File: config.mk
export PLATFORM = ihp-sg13g2
export DESIGN_NAME = bus_arbiter
export DESIGN_NICKNAME = d
export VERILOG_FILES = /design/src/rtl/bus_pkg.sv /design/src/rtl/rr_arbiter2.sv /design/src/rtl/bus_arbiter.sv
export SDC_FILE = /design/constraint.sdc
export NUM_CORES = 1
export LEC_CHECK = 0
export ABC_AREA = 1
export BUFFER_PORTS_ARGS = -buffer_cell sg13g2_buf_2
export CAP_MARGIN = 0
export CORE_ASPECT_RATIO = 1.1
export CORE_MARGIN = 22
export CORE_UTILIZATION = 50
export DETAILED_ROUTE_END_ITERATION = 6
export PLACE_DENSITY = 0.78
export SLEW_MARGIN = 10
export SYNTH_ARGS = -nofsm -noshare
export SYNTH_HDL_FRONTEND = slang
export SYNTH_HIERARCHICAL = 1
export SYNTH_SLANG_ARGS = --single-unit
export TNS_END_PERCENT = 5
File: constraint.sdc
create_clock -name CLK -period 0.97 [get_ports CLK]
set_input_delay 0.194 -clock CLK [delete_from_list [all_inputs] [get_ports CLK]]
set_output_delay 0.194 -clock CLK [all_outputs]
set_load 0.1 [all_outputs]
File: src/rtl/bus_pkg.sv
// Shared state encoding and parameter defaults for the serial bus arbiter.
package bus_pkg;

    typedef enum logic [2:0] {IDLE, SLVID, CONNECT, RELEASE} arb_state_t;

    localparam int N_SLAVE_DEF = 3;
    localparam int ID_BITS_DEF = 2;

endpackage

File: src/rtl/rr_arbiter2.sv
// Two-input round-robin pick: on a tie the master that did not own the bus last wins.
module rr_arbiter2 (
    input  logic       last_owner_i,
    input  logic [1:0] req_i,
    output logic [1:0] gnt_o,
    output logic       owner_o
);

    always_comb begin
        owner_o = 1'b0;
        if (req_i == 2'b11) begin
            owner_o = ~last_owner_i;
        end else if (req_i == 2'b10) begin
            owner_o = 1'b1;
        end
        gnt_o = 2'b00;
        if (req_i != 2'b00) begin
            gnt_o = owner_o ? 2'b10 : 2'b01;
        end
    end

endmodule

File: src/rtl/bus_arbiter.sv
// Two-master arbiter/router for the serial bus: grants one master, takes a serial slave ID,
// then wires the owner to that slave until the transaction ends.
//   state   | meaning
//   IDLE    | no owner; next request is granted on the following edge
//   SLVID   | owner shifts in the slave ID, LSB first
//   CONNECT | owner routed to the selected slave; timeout runs until SBSY is seen
//   RELEASE | grant dropped for one cycle, round-robin history updated
module bus_arbiter
    import bus_pkg::*;
#(
    parameter int N_SLAVE = N_SLAVE_DEF,
    parameter int ID_BITS = ID_BITS_DEF,
    parameter int TIMEOUT = 255
) (
    input  logic               CLK,
    input  logic               RSTN,
    input  logic [1:0]         M_REQ,
    output logic [1:0]         M_GNT,
    input  logic [1:0]         M_BUS_OUT,
    input  logic [1:0]         M_RW,
    output logic [1:0]         M_BUS_IN,
    output logic [1:0]         M_ACK,
    output logic [1:0]         M_SBSY,
    output logic [1:0]         M_ERR,
    output logic [N_SLAVE-1:0] AD_SEL,
    output logic               B_BUS_OUT,
    output logic               B_RW,
    input  logic [N_SLAVE-1:0] S_BUS_IN,
    input  logic [N_SLAVE-1:0] S_ACK,
    input  logic [N_SLAVE-1:0] S_SBSY
);

    localparam int TW = $clog2(TIMEOUT + 1);
    localparam int CW = (ID_BITS > 1) ? $clog2(ID_BITS) : 1;

    arb_state_t         state_q;
    logic [1:0]         gnt_q, err_q;
    logic               owner_q, last_owner_q, sbsy_seen_q;
    logic [ID_BITS-1:0] id_q, id_d;
    logic [CW-1:0]      bitcnt_q;
    logic [TW-1:0]      timer_q, timer_d;

    logic [1:0] rr_gnt, owner_oh;
    logic       rr_owner, connect, sel_bus_in, sel_ack, sel_sbsy;
    logic       slave_done, id_invalid, timed_out;

    rr_arbiter2 u_rr (
        .last_owner_i (last_owner_q),
        .req_i        (M_REQ),
        .gnt_o        (rr_gnt),
        .owner_o      (rr_owner)
    );

    always_comb begin
        id_d           = id_q;
        id_d[bitcnt_q] = M_BUS_OUT[owner_q];
    end

    assign id_invalid = (int'(id_d) >= N_SLAVE);
    assign timer_d    = timer_q + TW'(1);
    assign timed_out  = (timer_d == TW'(TIMEOUT));
    assign connect    = (state_q == CONNECT);
    assign owner_oh   = owner_q ? 2'b10 : 2'b01;
    assign slave_done = sbsy_seen_q & ~sel_sbsy;

    // AD_SEL stays combinational so it drops in the very cycle the slave goes idle again.
    always_comb begin
        sel_bus_in = 1'b0;
        sel_ack    = 1'b0;
        sel_sbsy   = 1'b0;
        AD_SEL     = '0;
        for (int s = 0; s < N_SLAVE; s++) begin
            if (id_q == ID_BITS'(s)) begin
                sel_bus_in = S_BUS_IN[s];
                sel_ack    = S_ACK[s];
                sel_sbsy   = S_SBSY[s];
                AD_SEL[s]  = connect & M_REQ[owner_q] & ~(sbsy_seen_q & ~S_SBSY[s]);
            end
        end
    end

    assign M_GNT     = gnt_q;
    assign M_ERR     = err_q;
    assign B_BUS_OUT = connect & M_BUS_OUT[owner_q];
    assign B_RW      = connect & M_RW[owner_q];
    assign M_BUS_IN  = (connect & sel_bus_in) ? owner_oh : 2'b00;
    assign M_ACK     = (connect & sel_ack)    ? owner_oh : 2'b00;
    assign M_SBSY    = (connect & sel_sbsy)   ? owner_oh : 2'b00;

    always_ff @(posedge CLK or negedge RSTN) begin
        if (!RSTN) begin
            state_q      <= IDLE;
            gnt_q        <= 2'b00;
            err_q        <= 2'b00;
            owner_q      <= 1'b0;
            last_owner_q <= 1'b1;
            id_q         <= '0;
            bitcnt_q     <= '0;
            sbsy_seen_q  <= 1'b0;
            timer_q      <= '0;
        end else begin
            err_q <= 2'b00;
            case (state_q)
                IDLE: begin
                    if (M_REQ != 2'b00) begin
                        gnt_q    <= rr_gnt;
                        owner_q  <= rr_owner;
                        id_q     <= '0;
                        bitcnt_q <= '0;
                        state_q  <= SLVID;
                    end
                end
                SLVID: begin
                    if (!M_REQ[owner_q]) begin
                        gnt_q   <= 2'b00;
                        state_q <= RELEASE;
                    end else begin
                        id_q <= id_d;
                        if (bitcnt_q == CW'(ID_BITS - 1)) begin
                            if (id_invalid) begin
                                err_q   <= owner_oh;
                                gnt_q   <= 2'b00;
                                state_q <= RELEASE;
                            end else begin
                                timer_q     <= '0;
                                sbsy_seen_q <= 1'b0;
                                state_q     <= CONNECT;
                            end
                        end else begin
                            bitcnt_q <= bitcnt_q + CW'(1);
                        end
                    end
                end
                CONNECT: begin
                    if (sel_sbsy) begin
                        sbsy_seen_q <= 1'b1;
                    end
                    if (!M_REQ[owner_q] || slave_done) begin
                        gnt_q   <= 2'b00;
                        state_q <= RELEASE;
                    end else if (!sbsy_seen_q && !sel_sbsy) begin
                        timer_q <= timer_d;
                        if (timed_out) begin
                            err_q   <= owner_oh;
                            gnt_q   <= 2'b00;
                            state_q <= RELEASE;
                        end
                    end
                end
                RELEASE: begin
                    last_owner_q <= owner_q;
                    sbsy_seen_q  <= 1'b0;
                    timer_q      <= '0;
                    state_q      <= IDLE;
                end
                default: state_q <= IDLE;
            endcase
        end
    end

endmodule

==> metrics.txt, run 1 <==
Post-Synthesis Cells=189; combined area of the multi-input logic cells=0.00133 sq mm; Setup Viol. Count Final=26; non-filler instance count after layout=284; average wire per standard cell=19.4 um; power density normalized to cell area=1140 mW/mm^2; area inside the core boundary=0.00476 sq mm; # nets final=303; achievable frequency=792 MHz; largest net degree at the start of global routing=9; result of the run=complete, but fails checks; row cnt=19; final hold viol count=0; DRC violation total after the first TritonRoute iteration=92; Synth cell types=26; count of buffers inserted at the top-level ports=31; overflow left after global routing=0; # IOs=32; post-synthesis register bit count=20; Post-Route Skew=0.00706 ns; cell with the largest stage delay on the worst path=sg13g2_nor4_2; post-detailed-routing wire length=5500 um; biggest fanout along the worst timing path=6; overall global routing resource usage=0.0622; H-tree lvl count=2; critical path's largest stage delay=0.22 ns; tap cell instance count=0; DRT Pass-1 Iters=4; vias in the first global route=1465; type of destination of the critical path=output port; critical path startpoint category=register; post-detailed-route via-to-cell ratio=5.33; maximum count of clock buffers along a single path=2; detailed placement HPWL=4450 um; Worst VDD drop=18.4 mV; Hold/Removal Path Class=input port to async pin; wire length of the first global-routing pass=8880 um; violations in the final reports=setup timing; worst-case setup margin in the final layout=-0.292 ns; max-fanout violation count=0; count of pins over their slew limit=0; Die W=110 um; required time worst endpoint=0.78 ns; fill cell count=218; TritonCTS clock tree=built; GPL Wtd Cong=0.504; placed cell count=276; worst-path cell chain=inv_2 > nor2_2 > nand2_2 > nor4_2 > buf_16; DRC=0; period utilisation layout=1.30; total clock sinks=20; leading cell type in the layout, fill and taps excluded=sg13g2_nand2_1; starting density of the core=0.509; post-layout util=0.770; RSZ-0062 raised after global routing=true; arrival time of the worst setup path=1.07 ns; Die Y-Extent=117 um; count of hold buffers inserted by post-cts repair=0; Yosys Warn Count=4; average footprint of a synthesized cell=12.8 sq um; full die area=0.0129 sq mm; vias=1514; later-pin clock latency in the skew report=0.19 ns; ANT nets after route=0; final hold slack=0.247 ns; headroom to the max-slew limit=0.901; clock-pin slew of the registers on the worst-case setup and hold paths=0.05 ns; net count after synthesis=206; transition time of the tightest slew-check pin=0.249 ns; fraction of final layout cells with drive strength greater than 1=0.317; Antenna Diode Count=0; initial antenna violation count=0; sequential element share of the synthesized area=0.405; Area Overhead vs Synth=51.2%; number of buffers inserted during clock tree synthesis=5; most common flop cell mapped by yosys=sg13g2_dfrbpq_1; commonest non-fill, non-tap cells in the layout=51 x sg13g2_nand2_1, 48 x sg13g2_buf_1, 32 x sg13g2_buf_2; area used by sequential logic in the layout=989 sq um; crit path time final=1.26 ns; overall power after layout=4.19 mW; Lkg Pwr=100 nW; class of the most critical setup path=register to output port; clock root buffer master=sg13g2_buf_4; total negative setup slack=-5.39 ns; netlist area before placement=0.00242 sq mm; number of max-cap violations=0
-- kinds of logic after synthesis --
logic type | count (synthesis) | synth area share
AND/OR/NAND/NOR | 124 | 0.426
AO/OA/AOI/OAI | 22 | 0.0929
buffers and inverters | 22 | 0.0704
flip-flops | 20 | 0.405
XOR/XNOR | 1 | 0.00599
-- synth_stat cells, types with 3 or more instances --
cell type         n  area (sq um)
sg13g2_a21oi_1    4          36.3
sg13g2_a21oi_2    3          43.5
sg13g2_dfrbpq_1  20           980
sg13g2_inv_1     17          92.5
sg13g2_nand2_1   52           377
sg13g2_nand2_2    9          98.0
sg13g2_nand3_1   15           136
sg13g2_nor2_1    25           181
sg13g2_nor2_2     5          54.4
sg13g2_nor2b_1    4          36.3
sg13g2_nor3_1     4          36.3
sg13g2_o21ai_1   12           109
-- metal layers --
layer / track usage / up-vias / wire (um)
Metal1: - / 810 / -
Metal2: 0.175 / 654 / 3270
Metal3: 0.0818 / 48 / 1950
Metal4: 0.00448 / 2 / 257
Metal5: 0 / - / 30
-- metrics by stage --
| step | setup slack (ns) | area, sq um |
|---|---|---|
| after floorplan | -0.469 | 2430 |
| after global placement | -0.207 | 3500 |
| after detailed placement | -0.265 | 3500 |
| after CTS | -0.292 | 3640 |
| after global routing | -0.373 | 3660 |
| final | -0.292 | 3660 |
-- worst paths after layout --
kind	start	to	slack [ns]	cells past startpoint
worst max-delay path	state_q[1]$_DFFE_PN0P_	AD_SEL[2]	-0.29	5
worst min-delay path	RSTN	state_q[1]$_DFFE_PN0P_	0.25	1
worst max register to register	timer_q[0]$_DFFE_PN0P_	M_GNT[0]$_DFFE_PN0P_	-0.23	10
worst min register to register	M_GNT[1]$_DFFE_PN0P_	M_GNT[1]$_DFFE_PN0P_	0.29	2
max in group asynchronous	RSTN	last_owner_q$_DFFE_PN1P_	0.50	2
min in group CLK	M_GNT[1]$_DFFE_PN0P_	M_GNT[1]$_DFFE_PN0P_	0.29	2
-- critical path: cells and delay by family (launching register included) --
| family | cells | cell delay [ns] |
|---|---|---|
| flops | 1 | 0.20 |
| simple gates | 3 | 0.49 |
| buf+inv | 2 | 0.19 |
-- sequential cells by signal, summed over array words and instances, names as in the netlist --
register	cells
timer_q	8
M_ERR	2
M_GNT	2
id_q	2
state_q	2
bitcnt_q	1
last_owner_q	1
owner_q	1
sbsy_seen_q	1
-- cell type report --
| type | count | area share |
|---|---|---|
| multi-input combinational | 147 | 0.363 |
| timing repair buffer | 92 | 0.315 |
| sequential | 20 | 0.270 |
| inverter | 20 | 0.0327 |
| clock buffer | 5 | 0.0198 |
-- power by group --
group          internal (mW)  switching [mW]
Clock                  0.190           0.193
Sequential              1.40          0.0923
Combinational          0.940            1.37
-- what timing repair did --
item / CTS / global route
resized for setup: 18 / 4
setup buffers: 1 / 2
setup endpoints to repair: 28 / 29
gates cloned: 0 / 0
pin swaps: 4 / 2
(Power assumes the default switching activity.)
==> run 2: changes to the inputs <==
Settings changed: CTS_BUF_LIST set to sg13g2_buf_2 sg13g2_buf_4 sg13g2_buf_8, SYNTH_HIERARCHICAL 1 to unset.
==> run 2 against run 1 <==
Net effect:
- the flow still finishes with violations (setup timing)
- combinational power up 13%
- power up 7.7%
- die area down 3.2%
- final area up 1.4%
- final cell count down 0.35%
- non-clock buffer count up 6
- clock skew down 0.0031 ns
- critical path type unchanged
==> metrics.txt, run 2 <==
area fraction in and, or, nand and nor cells after synthesis=0.350 (was 0.426); max reg flops=8 (unchanged); required time worst endpoint=0.78 ns (about the same); number of max-cap violations=0 (unchanged); # nets final=299 (was 303); Antenna Diode Count=0 (unchanged); type of destination of the critical path=output port (unchanged); sum of Metal4 wire segment lengths after detailed routing=562 um (was 257 um); Reg-to-Reg Start=owner_q$_DFFE_PN0P_ (was timer_q[0]$_DFFE_PN0P_); clock-pin slew of the registers on the worst-case setup and hold paths=0.06 ns (was 0.05 ns); starting density of the core=0.524 (was 0.509); crit path time final=1.24 ns (was 1.26 ns); Lkg Pwr=85.1 nW (was 100 nW); headroom to the max-slew limit=0.912 (was 0.901); number of buffers inserted during clock tree synthesis=5 (unchanged); most used standard cells in the synthesized netlist=44 x sg13g2_nand2_1, 29 x sg13g2_nor2_1, 23 x sg13g2_inv_1, 20 x sg13g2_dfrbpq_1, 17 x sg13g2_o21ai_1 (was 52 x sg13g2_nand2_1, 25 x sg13g2_nor2_1, 20 x sg13g2_dfrbpq_1, 17 x sg13g2_inv_1, 15 x sg13g2_nand3_1); critical path's largest stage delay=0.23 ns (was 0.22 ns); Hold/Removal Path Class=input port to async pin (unchanged); vias=1639 (was 1514); post-detailed-routing wire length=6290 um (was 5500 um); length of routed wiring on Metal2=3160 um (was 3270 um); mux cell area share after synthesis=0 (unchanged); vias in the first global route=1577 (was 1465); worst reg2reg path depth=11 (was 10); overall power after layout=4.51 mW (was 4.19 mW); commonest non-fill, non-tap cells in the layout=50 x sg13g2_buf_1, 41 x sg13g2_buf_2, 31 x sg13g2_nand2_1 (was 51 x sg13g2_nand2_1, 48 x sg13g2_buf_1, 32 x sg13g2_buf_2); # IOs=32 (unchanged); count of hold buffers inserted by post-cts repair=0 (unchanged); max-fanout violation count=0 (unchanged); parity-gate share of the synthesized area counting xor and xnor cells=0.0126 (was 0.00599); worst-case setup margin in the final layout=-0.266 ns (was -0.292 ns); violations in the final reports=setup timing (unchanged); post-detailed-route via-to-cell ratio=5.79 (was 5.33); placed cell count=267 (was 276); overall global routing resource usage=0.0713 (was 0.0622); Setup Viol. Count Final=27 (was 26); ANT nets after route=0 (unchanged); Die Y-Extent=115 um (was 117 um); sequential element share of the synthesized area=0.427 (was 0.405); netlist area before placement=0.00230 sq mm (was 0.00242 sq mm); cell with the largest stage delay on the worst path=sg13g2_dfrbpq_2 (was sg13g2_nor4_2); Synth cell types=23 (was 26); maximum count of clock buffers along a single path=2 (unchanged); initial antenna violation count=0 (unchanged); capture instance of the worst register-to-register path=timer_q[1]$_DFFE_PN0P_ (was M_GNT[0]$_DFFE_PN0P_); GPL Wtd Cong=0.576 (was 0.504); power density normalized to cell area=1210 mW/mm^2 (was 1140 mW/mm^2); net count after synthesis=196 (was 206); leading cell type in the layout, fill and taps excluded=sg13g2_buf_1 (was sg13g2_nand2_1); RSZ-0062 raised after global routing=true (unchanged); non-filler instance count after layout=283 (was 284); H-tree lvl count=2 (unchanged); compound-gate portion of the synthesized area=0.131 (was 0.0929); tap cell instance count=0 (unchanged); Die W=109 um (was 110 um); full die area=0.0125 sq mm (was 0.0129 sq mm); Synth area leaders=sg13g2_dfrbpq_1 43%, sg13g2_nand2_1 14%, sg13g2_nor2_1 9.2% (was sg13g2_dfrbpq_1 40%, sg13g2_nand2_1 16%, sg13g2_nor2_1 7.5%); top layer in use=Metal4 (was Metal5); biggest fanout along the worst timing path=6 (unchanged); largest net degree at the start of global routing=9 (unchanged); Area Overhead vs Synth=61.9% (was 51.2%); minimum setup slack among reg-to-reg paths=-0.20 ns (was -0.23 ns); final hold viol count=0 (unchanged); row cnt=18 (was 19); total clock sinks=20 (unchanged); Post-Place Setup Slack=-0.194 ns (was -0.265 ns); Yosys Warn Count=1 (was 4); most common flop cell mapped by yosys=sg13g2_dfrbpq_1 (unchanged); wire length of the first global-routing pass=9830 um (was 8880 um); count of buffers inserted at the top-level ports=31 (unchanged); DRC=0 (unchanged); later-pin clock latency in the skew report=0.19 ns (about the same); fraction of final layout cells with drive strength greater than 1=0.392 (was 0.317); post-synthesis register bit count=20 (unchanged); average footprint of a synthesized cell=12.8 sq um (about the same); arrival time of the worst setup path=1.04 ns (was 1.07 ns); fraction of post-synthesis cell area in the top cell type by area=0.427 (was 0.405); Post-Route Skew=0.00394 ns (was 0.00706 ns); library cell with the largest summed area after synthesis=sg13g2_dfrbpq_1 (unchanged); result of the run=complete, but fails checks (unchanged); average wire per standard cell=22.2 um (was 19.4 um); class of the most critical setup path=register to output port (unchanged); Biggest register=timer_q (unchanged); clock root buffer master=sg13g2_buf_2 (was sg13g2_buf_4); DRC violation total after the first TritonRoute iteration=91 (was 92); worst-path cell chain=o21ai_1 > buf_2 > nand2_2 > buf_4 > nor2_2 > buf_16 (was inv_2 > nor2_2 > nand2_2 > nor4_2 > buf_16); overflow left after global routing=0 (unchanged); area inside the core boundary=0.00438 sq mm (was 0.00476 sq mm); length of routed Metal3 wiring=2570 um (was 1950 um); achievable frequency=809 MHz (was 792 MHz); DRT Pass-1 Iters=4 (unchanged); Worst VDD drop=16.3 mV (was 18.4 mV); post-layout util=0.849 (was 0.770); TritonCTS clock tree=built (unchanged); main combinational cell family by area after synthesis=simple AND/OR/NAND/NOR gates (unchanged); period utilisation layout=1.27 (was 1.30); detailed placement HPWL=4650 um (was 4450 um); most instantiated library cell after synthesis=sg13g2_nand2_1 (unchanged); count of pins over their slew limit=0 (unchanged); Post-Synthesis Cells=179 (was 189); transition time of the tightest slew-check pin=0.221 ns (was 0.249 ns); critical path startpoint category=register (unchanged)
==> run 2: cell count changes in the layout (fill, tap and decap cells not counted), moves of 6 or more <==
cell            previous run  this run
sg13g2_buf_2              32        41
sg13g2_nand2_1            51        31
sg13g2_nand2_2            10        17
sg13g2_nor2_1             18        12
sg13g2_nand3_1            15         4
sg13g2_nor2_2             12        18
==> run 2: cell type report <==
cell class                 instances  area, sq um
inverter                          25          156
multi-input combinational        132         1280
sequential                        20          989
clock buffer                       8         72.6
timing repair buffer              98         1220
fill                             137          660
==> run 2: per-stage QoR <==
step / hold slack [ns] / area [sq um] / TNS (ns)
after floorplan: 0.268 / 2370 / -2.70
after global placement: 0.274 / 3470 / -2.45
after detailed placement: 0.282 / 3470 / -3.44
after CTS: 0.226 / 3670 / -4.64
after global routing: 0.221 / 3720 / -7.36
final: 0.230 / 3720 / -5.21
==> run 2: routing by layer <==
layer | up-vias | GRT usage
Metal4 | 0 | 0.00367
Metal3 | 95 | 0.0966
Metal2 | 748 | 0.204
Metal1 | 796 | -
Metal5 | - | 0
==> run 2: worst max-delay path, delay by kind of cell (launching register included) <==
family                 cells  cell delay [ns]
buffers and inverters      3             0.33
flip-flops                 1             0.23
AO/OA/AOI/OAI              1             0.13
AND/OR/NAND/NOR            2             0.15
==> run 2: worst max-delay path by stage <==
stage,from,endpoint,slack (ns),depth (start not counted)
floorplan,state_q[1]$_DFFE_PN0P_,M_ACK[0],-0.16,5
global placement,timer_q[1]$_DFFE_PN0P_,M_GNT[1]$_DFFE_PN0P_,-0.16,10
detailed placement,timer_q[3]$_DFFE_PN0P_,M_GNT[0]$_DFFE_PN0P_,-0.19,10
CTS,id_q[0]$_DFFE_PN0P_,M_BUS_IN[0],-0.27,7
global route,id_q[0]$_DFFE_PN0P_,M_BUS_IN[0],-0.34,7
finish,owner_q$_DFFE_PN0P_,AD_SEL[2],-0.27,6
==> run 2: cells by family (layout without fill, tap and decap cells) <==
family / count (synthesis) / in the layout
DFF: 20 / 20
AOI/OAI and AO/OA: 31 / 31
and+or+nand+nor: 99 / 99
buffers and inverters: 27 / 131
xor gates and xnor gates: 2 / 2
==> run 2: report_power, final <==
group | switching, mW | internal, mW
Sequential | 0.126 | 1.43
Clock | 0.184 | 0.161
Combinational | 1.52 | 1.08
==> run 2: what timing repair did <==
item                                    in CTS  in global routing
resized for setup                           21                 12
pin swaps                                   11                  7
gates cloned                                 0                  0
setup buffers                                7                  1
endpoints found under the setup margin      27                 28
